### src/rtl/branch_fetch_control.sv
// Fetch PC sequencer: redirects on predicted-taken branches, tracks one outstanding
// predicted branch, recovers on mispredict and strobes predictor training updates.
module branch_fetch_control #(
  parameter int                ADDR_W      = 32,
  parameter logic [ADDR_W-1:0] RESET_PC    = '0,
  parameter int                INSTR_BYTES = 4,
  parameter int                CNT_W       = 16
) (
  input  logic              iClk,
  input  logic              iRst_n,
  input  logic              iStall,
  input  logic              iBranchDecoded,
  input  logic [ADDR_W-1:0] iBranchPC,
  input  logic [ADDR_W-1:0] iBranchTarget,
  input  logic              iPredictTake,
  input  logic              iResolveValid,
  input  logic              iResolveTaken,
  output logic [ADDR_W-1:0] oPC,
  output logic              oFlush,
  output logic              oBranchCmd,
  output logic              oBranchTaken,
  output logic              oBranchHold,
  output logic [CNT_W-1:0]  oMispredictCount
);

  typedef enum logic {IDLE, PENDING} state_t;

  localparam logic [ADDR_W-1:0] STEP    = ADDR_W'(INSTR_BYTES);
  localparam logic [CNT_W-1:0]  CNT_MAX = {CNT_W{1'b1}};

  state_t             state_q, state_d;
  logic [ADDR_W-1:0]  pc_q, pc_d;
  logic               pred_q, pred_d;
  logic [ADDR_W-1:0]  tgt_q, tgt_d;
  logic [ADDR_W-1:0]  fall_q, fall_d;
  logic               flush_q, flush_d;
  logic               cmd_q, cmd_d;
  logic               taken_q, taken_d;
  logic [CNT_W-1:0]   cnt_q, cnt_d;

  logic resolve, mispredict, accept;

  always_comb begin
    resolve    = iResolveValid && (state_q == PENDING);
    mispredict = resolve && (iResolveTaken != pred_q);
    // a branch decoded alongside a mispredict is wrong-path: neither held nor accepted
    accept     = iBranchDecoded && !iStall && !mispredict &&
                 ((state_q == IDLE) || resolve);

    state_d = state_q;
    pc_d    = pc_q + STEP;
    pred_d  = pred_q;
    tgt_d   = tgt_q;
    fall_d  = fall_q;
    flush_d = mispredict;
    cmd_d   = resolve;
    taken_d = resolve && iResolveTaken;
    cnt_d   = cnt_q;

    if (mispredict) begin
      pc_d = iResolveTaken ? tgt_q : fall_q;
    end else if (iStall) begin
      pc_d = pc_q;
    end else if (accept && iPredictTake) begin
      pc_d = iBranchTarget;
    end

    if (mispredict) begin
      state_d = IDLE;
      if (cnt_q != CNT_MAX) cnt_d = cnt_q + CNT_W'(1);
    end else if (accept) begin
      state_d = PENDING;
      pred_d  = iPredictTake;
      tgt_d   = iBranchTarget;
      fall_d  = iBranchPC + STEP;
    end else if (resolve) begin
      state_d = IDLE;
    end
  end

  always_ff @(posedge iClk or negedge iRst_n) begin
    if (!iRst_n) begin
      state_q <= IDLE;
      pc_q    <= RESET_PC;
      pred_q  <= 1'b0;
      tgt_q   <= '0;
      fall_q  <= '0;
      flush_q <= 1'b0;
      cmd_q   <= 1'b0;
      taken_q <= 1'b0;
      cnt_q   <= '0;
    end else begin
      state_q <= state_d;
      pc_q    <= pc_d;
      pred_q  <= pred_d;
      tgt_q   <= tgt_d;
      fall_q  <= fall_d;
      flush_q <= flush_d;
      cmd_q   <= cmd_d;
      taken_q <= taken_d;
      cnt_q   <= cnt_d;
    end
  end

  assign oBranchHold      = iBranchDecoded && (state_q == PENDING) && !iResolveValid;
  assign oPC              = pc_q;
  assign oFlush           = flush_q;
  assign oBranchCmd       = cmd_q;
  assign oBranchTaken     = taken_q;
  assign oMispredictCount = cnt_q;

endmodule

### config.mk
export PLATFORM = asap7
export DESIGN_NAME = branch_fetch_control
export DESIGN_NICKNAME = d
export VERILOG_FILES = /design/src/rtl/branch_fetch_control.sv
export SDC_FILE = /design/constraint.sdc
export NUM_CORES = 1
export LEC_CHECK = 0
export BUFFER_PORTS_ARGS = -buffer_cell BUFx2_ASAP7_75t_R
export CAP_MARGIN = 20
export CORE_MARGIN = 3
export CORE_UTILIZATION = 58
export CORNER = BC
export CTS_CLUSTER_DIAMETER = 8
export DETAILED_ROUTE_END_ITERATION = 10
export GPL_TIMING_DRIVEN = 0
export HOLD_SLACK_MARGIN = 10.0
export PLACE_DENSITY = 0.88
export SYNTH_ARGS = -nofsm -noshare
export SYNTH_HDL_FRONTEND = slang
export SYNTH_SLANG_ARGS = --single-unit
export TNS_END_PERCENT = 5
### constraint.sdc
# times in ps, capacitances in fF
create_clock -name iClk -period 255 [get_ports iClk]
set_input_delay 38.25 -clock iClk [delete_from_list [all_inputs] [get_ports iClk]]
set_output_delay 38.25 -clock iClk [all_outputs]
set_load 1 [all_outputs]
# Yosys cells after proc, flatten, opt, wreduce, memory -nomap -nowiden
# Cells that the tools add are included.
dict set report op_classes {
  bitwise_logic 2
  shift 0
  magnitude_cmp 0
  div_mod_pow 0
  reduce_logical 16
  n_mux 7
  add_sub_neg 3
  n_mul 0
  n_eq_ne 3
}
# operator n
set op_table {}
lappend op_table {{two-way mux 32 bit} 4}
lappend op_table {{adder 32 x 3 -> 32 bit, second input constant} 2}
lappend op_table {{adder 16 x 1 -> 16 bit, second input constant} 1}
lappend op_table {{!= test 16 bit, second input constant} 1}
lappend op_table {{logical AND 1 bit} 9}
lappend op_table {{AND reduction 2 bit} 2}
lappend op_table {{zero test 1 bit} 3}
lappend op_table {{two-way mux 1 bit} 3}
lappend op_table {{nonzero test 3 bit} 1}
lappend op_table {{!= test 2 x 1 -> 1 bit, second input constant} 1}
lappend op_table {{inverter 1 bit} 2}
lappend op_table {{logical OR 1 bit} 1}
lappend op_table {{!= test 1 bit} 1}
dict set report word_totals {
  inputBits 71
  register_bits 117
  mem_bits_ro 0
  mem_count 0
  latchBits 0
  mem_bits_rw 0
}

# Logic depth before layout (Yosys ltp)
dict set report depth {
  ltp_word 9
  mapped_depth 7
  mapped_depth_nobuf 6
}

# Least setup slack after synthesis
# Ideal clock, no wire load.
dict set report synth_timing {
  path_kind {register to register}
  start {register cnt_q[0], in the netlist oMispredictCount[0]}
  end {register cnt_q[13], in the netlist oMispredictCount[13]}
  path_stages_with_launch 6
  required_time_ps 239.8
  n_path_buf 0
  setup_time_ps 15.2
  setup_slack_ps 34.6
  synth_period_minus_slack_ps 220.4
  arrival_time_ps 205.2
  cell_sequence {DFFASRHQNx1 OR4x1 OR5x1 OR3x1 OR5x1 XNOR2x1}
}
dict set report synth_between {
  elab_chain_len 2
}
# item line
set synth_rtl {}
lappend synth_rtl {{start, declared} 39} ;# logic [CNT_W-1:0] cnt_q, cnt_d;
lappend synth_rtl {{start signal, assigned} 101} ;# cnt_q <= cnt_d;
lappend synth_rtl {{parallel branches: the longest is 2 deep, another holds adder 16 x 1 -> 16 bit} n/a}
# Parallel ways; which one is timed is not known.
# A chain may end at the register's enable or synchronous reset.

# Final worst setup path
dict set report layout_timing {
  start {register pred_q}
  end {register cnt_q[2], in the netlist oMispredictCount[2]}
}
dict set report layout_between {
  elab_chain_len 3
}
# item line
set layout_rtl {}
lappend layout_rtl {{start, declared} 33} ;# logic pred_q, pred_d;
lappend layout_rtl {{start signal, assigned} 95} ;# pred_q <= pred_d;
lappend layout_rtl {{!= test 1 bit} 45} ;# mispredict = resolve && (iResolveTaken != pred_q);
lappend layout_rtl {{logical AND 1 bit} 45}
lappend layout_rtl {{net flush_d} 36} ;# logic flush_q, flush_d;
lappend layout_rtl {{AND reduction 2 bit (no line)} n/a}
# The timed path passes the listed nets, and every way through them passes these cells.

==> results.sh <==
export IMPL_outcome="finished clean"
export IMPL_routed_wl_m4_um=450
export IMPL_via_per_inst=7.22
export IMPL_fp_dieH_um=19.4
export IMPL_grtUsageTotal_pct=8.84
export IMPL_ctsHoldBuffers=95
export IMPL_port_buffers=120
export IMPL_worst_pin_slew_ps=84.4
export IMPL_syn_inst=734
export IMPL_synthFlopType="DFFASRHQNx1"
export IMPL_synthToLayoutAreaGrowth_pct=28.5
export IMPL_synth_area_leaders="DFFASRHQNx1 43%, AO21x1 6.5%, OA21x2 3.9%, AND3x1 3.9%, NOR2x1 3.5%"
export IMPL_grt_pass1_vias=7756
export IMPL_rows=48
export IMPL_cts_tree="built"
export IMPL_tns_ps=0
export IMPL_wl_m3_um=1320
export IMPL_insertion_delay_ps=61
export IMPL_finalCritPeriodShare_pct=96.4
export IMPL_async_flop_share_pct=100
export IMPL_path_cells="XOR2x2, OR3x1, INVx1, BUFx2, BUFx3, OA211x2"
export IMPL_drv_slew=0
export IMPL_ir_drop_mv=6.70
export IMPL_ys_ff_latch=117
export IMPL_cts_max_level=4
export IMPL_worst_endpoint_arrival_ps=292
export IMPL_coreArea_um2=173
export IMPL_worst_hold_path_type="in2reg"
export IMPL_gp_congestion=0.591
export IMPL_final_nets=1159
export IMPL_cts_sinks=117
export IMPL_synth_top_area_share_pct=42.8
export IMPL_slowest_stage="DFFASRHQNx1"
export IMPL_grt_max_degree=60
export IMPL_die_x_um=19.4
export IMPL_ant_nets=0
export IMPL_synthDistinctLibCells=32
export IMPL_rsz0062_at_grt="no"
export IMPL_drv_cap=0
export IMPL_drt_iter0_markers=299
export IMPL_dp_final_hpwl_um=2100
export IMPL_fmax_ghz=4.07
export IMPL_path_max_fanout=10
export IMPL_grt_remaining_overflow=0
export IMPL_clockBufferDepth=2
export IMPL_drc=0
export IMPL_grt_pass1_wl_um=4190
export IMPL_timing_hold_ws_ps=13.4
export IMPL_finClkSkew_ps=3.45
export IMPL_cts_buffers=17
export IMPL_end_kind="flop"
export IMPL_clkTransAtPathRegs_ps=11
export IMPL_synth_most_common_cell="DFFASRHQNx1"
export IMPL_setup_violations=0
export IMPL_wl_m2_um=820
export IMPL_yosys_warnings=1
export IMPL_ys_top_cells_by_count="117 x DFFASRHQNx1, 77 x AO21x1, 73 x INVx1"
export IMPL_initial_utilization_pct=60.0
export IMPL_cts_root_buf="BUFx4"
export IMPL_wl_per_cell_um=2.31
export IMPL_cts_resized=0
export IMPL_power_density_nw_per_um2=20600
export IMPL_fin_crit_ps=246
export IMPL_start_kind="flop"
export IMPL_worstSetupPathType="reg2reg"
export IMPL_synth_seq_area_share_pct=42.8
export IMPL_drive_gt1_share_pct=40.4
export IMPL_syn_area_um2=104
export IMPL_cp_num_buf_inv=3
export IMPL_synth_largest_area_cell="DFFASRHQNx1"
export IMPL_cts_setup_buffers=0
export IMPL_num_fill_cells=801
export IMPL_dr_pass1_iters=4
export IMPL_dr_total_vias=8641
export IMPL_slew_headroom_pct=73.6
export IMPL_avgSynthCellArea_um2=0.141
export IMPL_die_area_um2=375
export IMPL_crit_required_ps=301
export IMPL_crit_family="buffers and inverters"
export IMPL_hold_violations=0
export IMPL_wirelength_um=2770
export IMPL_top_level_ports=123
export IMPL_critPathMaxStageDelay_ps=46
export IMPL_leakage_nw=70.1
export IMPL_antennaDiodeCount=0
worst register-to-register path, stage delays in order (launching register included):
cell         delay (ps)
DFFASRHQNx1          46
XOR2x2               27
OR3x1                33
INVx1                37
BUFx2                33
BUFx3                26
OA211x2              28
worst paths after layout:
path                                        start                   to  slack, ps  cells after the start
worst max-delay path                       pred_q  oMispredictCount[2]          9                      6
worst min-delay path            iBranchTarget[17]              oPC[17]         13                      4
worst max register to register             pred_q  oMispredictCount[2]          9                      6
worst min register to register          fall_q[8]            fall_q[8]         40                      1
max in group asynchronous                  iRst_n             tgt_q[3]        177                      5
min in group asynchronous                  iRst_n              oPC[31]         13                      4
metrics by stage:
step	cell area (um^2)	cells	setup slack (ps)	power, W	utilization, %
floorplan	109	850	34.6	0.00165	-
global placement	120	1066	14.8	0.00188	69.6
detailed placement	121	1068	14.2	0.00189	70.0
CTS	133	1195	13.8	0.00273	77.0
global route	133	1197	5.03	0.00282	77.0
finish	133	1197	9.15	0.00274	77.0
final cells by class:
cell class | count | area (um^2) | area share, %
inverters | 73 | 3.19 | 2.40
tie cells | 117 | 5.12 | 3.84
clock buffers | 23 | 4.39 | 3.30
multi-input cells | 500 | 52.8 | 39.7
repair buffers | 219 | 16.5 | 12.4
plain buffers | 43 | 3.24 | 2.43
well taps | 96 | 2.80 | 2.10
flip-flops and latches | 117 | 44.4 | 33.3
clock inverters | 9 | 0.802 | 0.602
power breakdown:
group | total, W | switching [W] | internal, W
Combinational | 0.000927 | 0.000421 | 0.000507
Clock | 0.000808 | 0.000311 | 0.000497
Sequential | 0.00100 | 0.000169 | 0.000833
Total | 0.00274 | 0.000901 | 0.00184
cell families after synthesis:
group                  count (synthesis)  synth area share [%]
AND/OR/NAND/NOR                      254                  22.8
flip-flops                           117                  42.8
other                                  1                0.0422
buffers and inverters                116                  6.20
AO/OA/AOI/OAI                        200                  21.0
XOR/XNOR                              46                  7.15
sequential cells by signal (all words and copies together), names as in the netlist:
register	cells
oPC	32
oFlush	1
state_q	1
tgt_q	32
fall_q	32
oBranchCmd	1
oBranchTaken	1
pred_q	1
oMispredictCount	16
metal layers:
metal / GRT usage, % / vias up / share of wire [%]
M3: 17.6 / 870 / 48
M2: 18.2 / 4497 / 30
M7: 0 / - / 0
M5: 3.72 / 4 / 6.4
M4: 3.70 / 123 / 16
M1: - / 3147 / -
M6: 0 / 0 / 0.036
cell usage in the layout (no fill, tap or decap), types with 2 or more instances in the layout:
master,count
BUFx2,258
DFFASRHQNx1,117
TIEHIx1,117
AO21x1,77
INVx1,73
AND3x1,46
NOR2x1,42
OA21x2,40
NAND2x1,37
AND2x2,34
OR3x1,31
XOR2x2,22
AOI21x1,22
XNOR2x2,22
AO221x1,20
AND4x1,18
OR4x1,18
OAI21x1,16
OA211x2,16
BUFx10,16
OR2x2,12
OR5x1,8
AND5x1,4
INVx4,4
BUFx3,3
AO31x2,3
AOI221x1,3
INVx5,3
BUFx12,3
AND5x2,2
NOR3x1,2
XNOR2x1,2
INVx3,2
BUFx16f,2
Note: power is estimated with default switching activity, not from simulation.
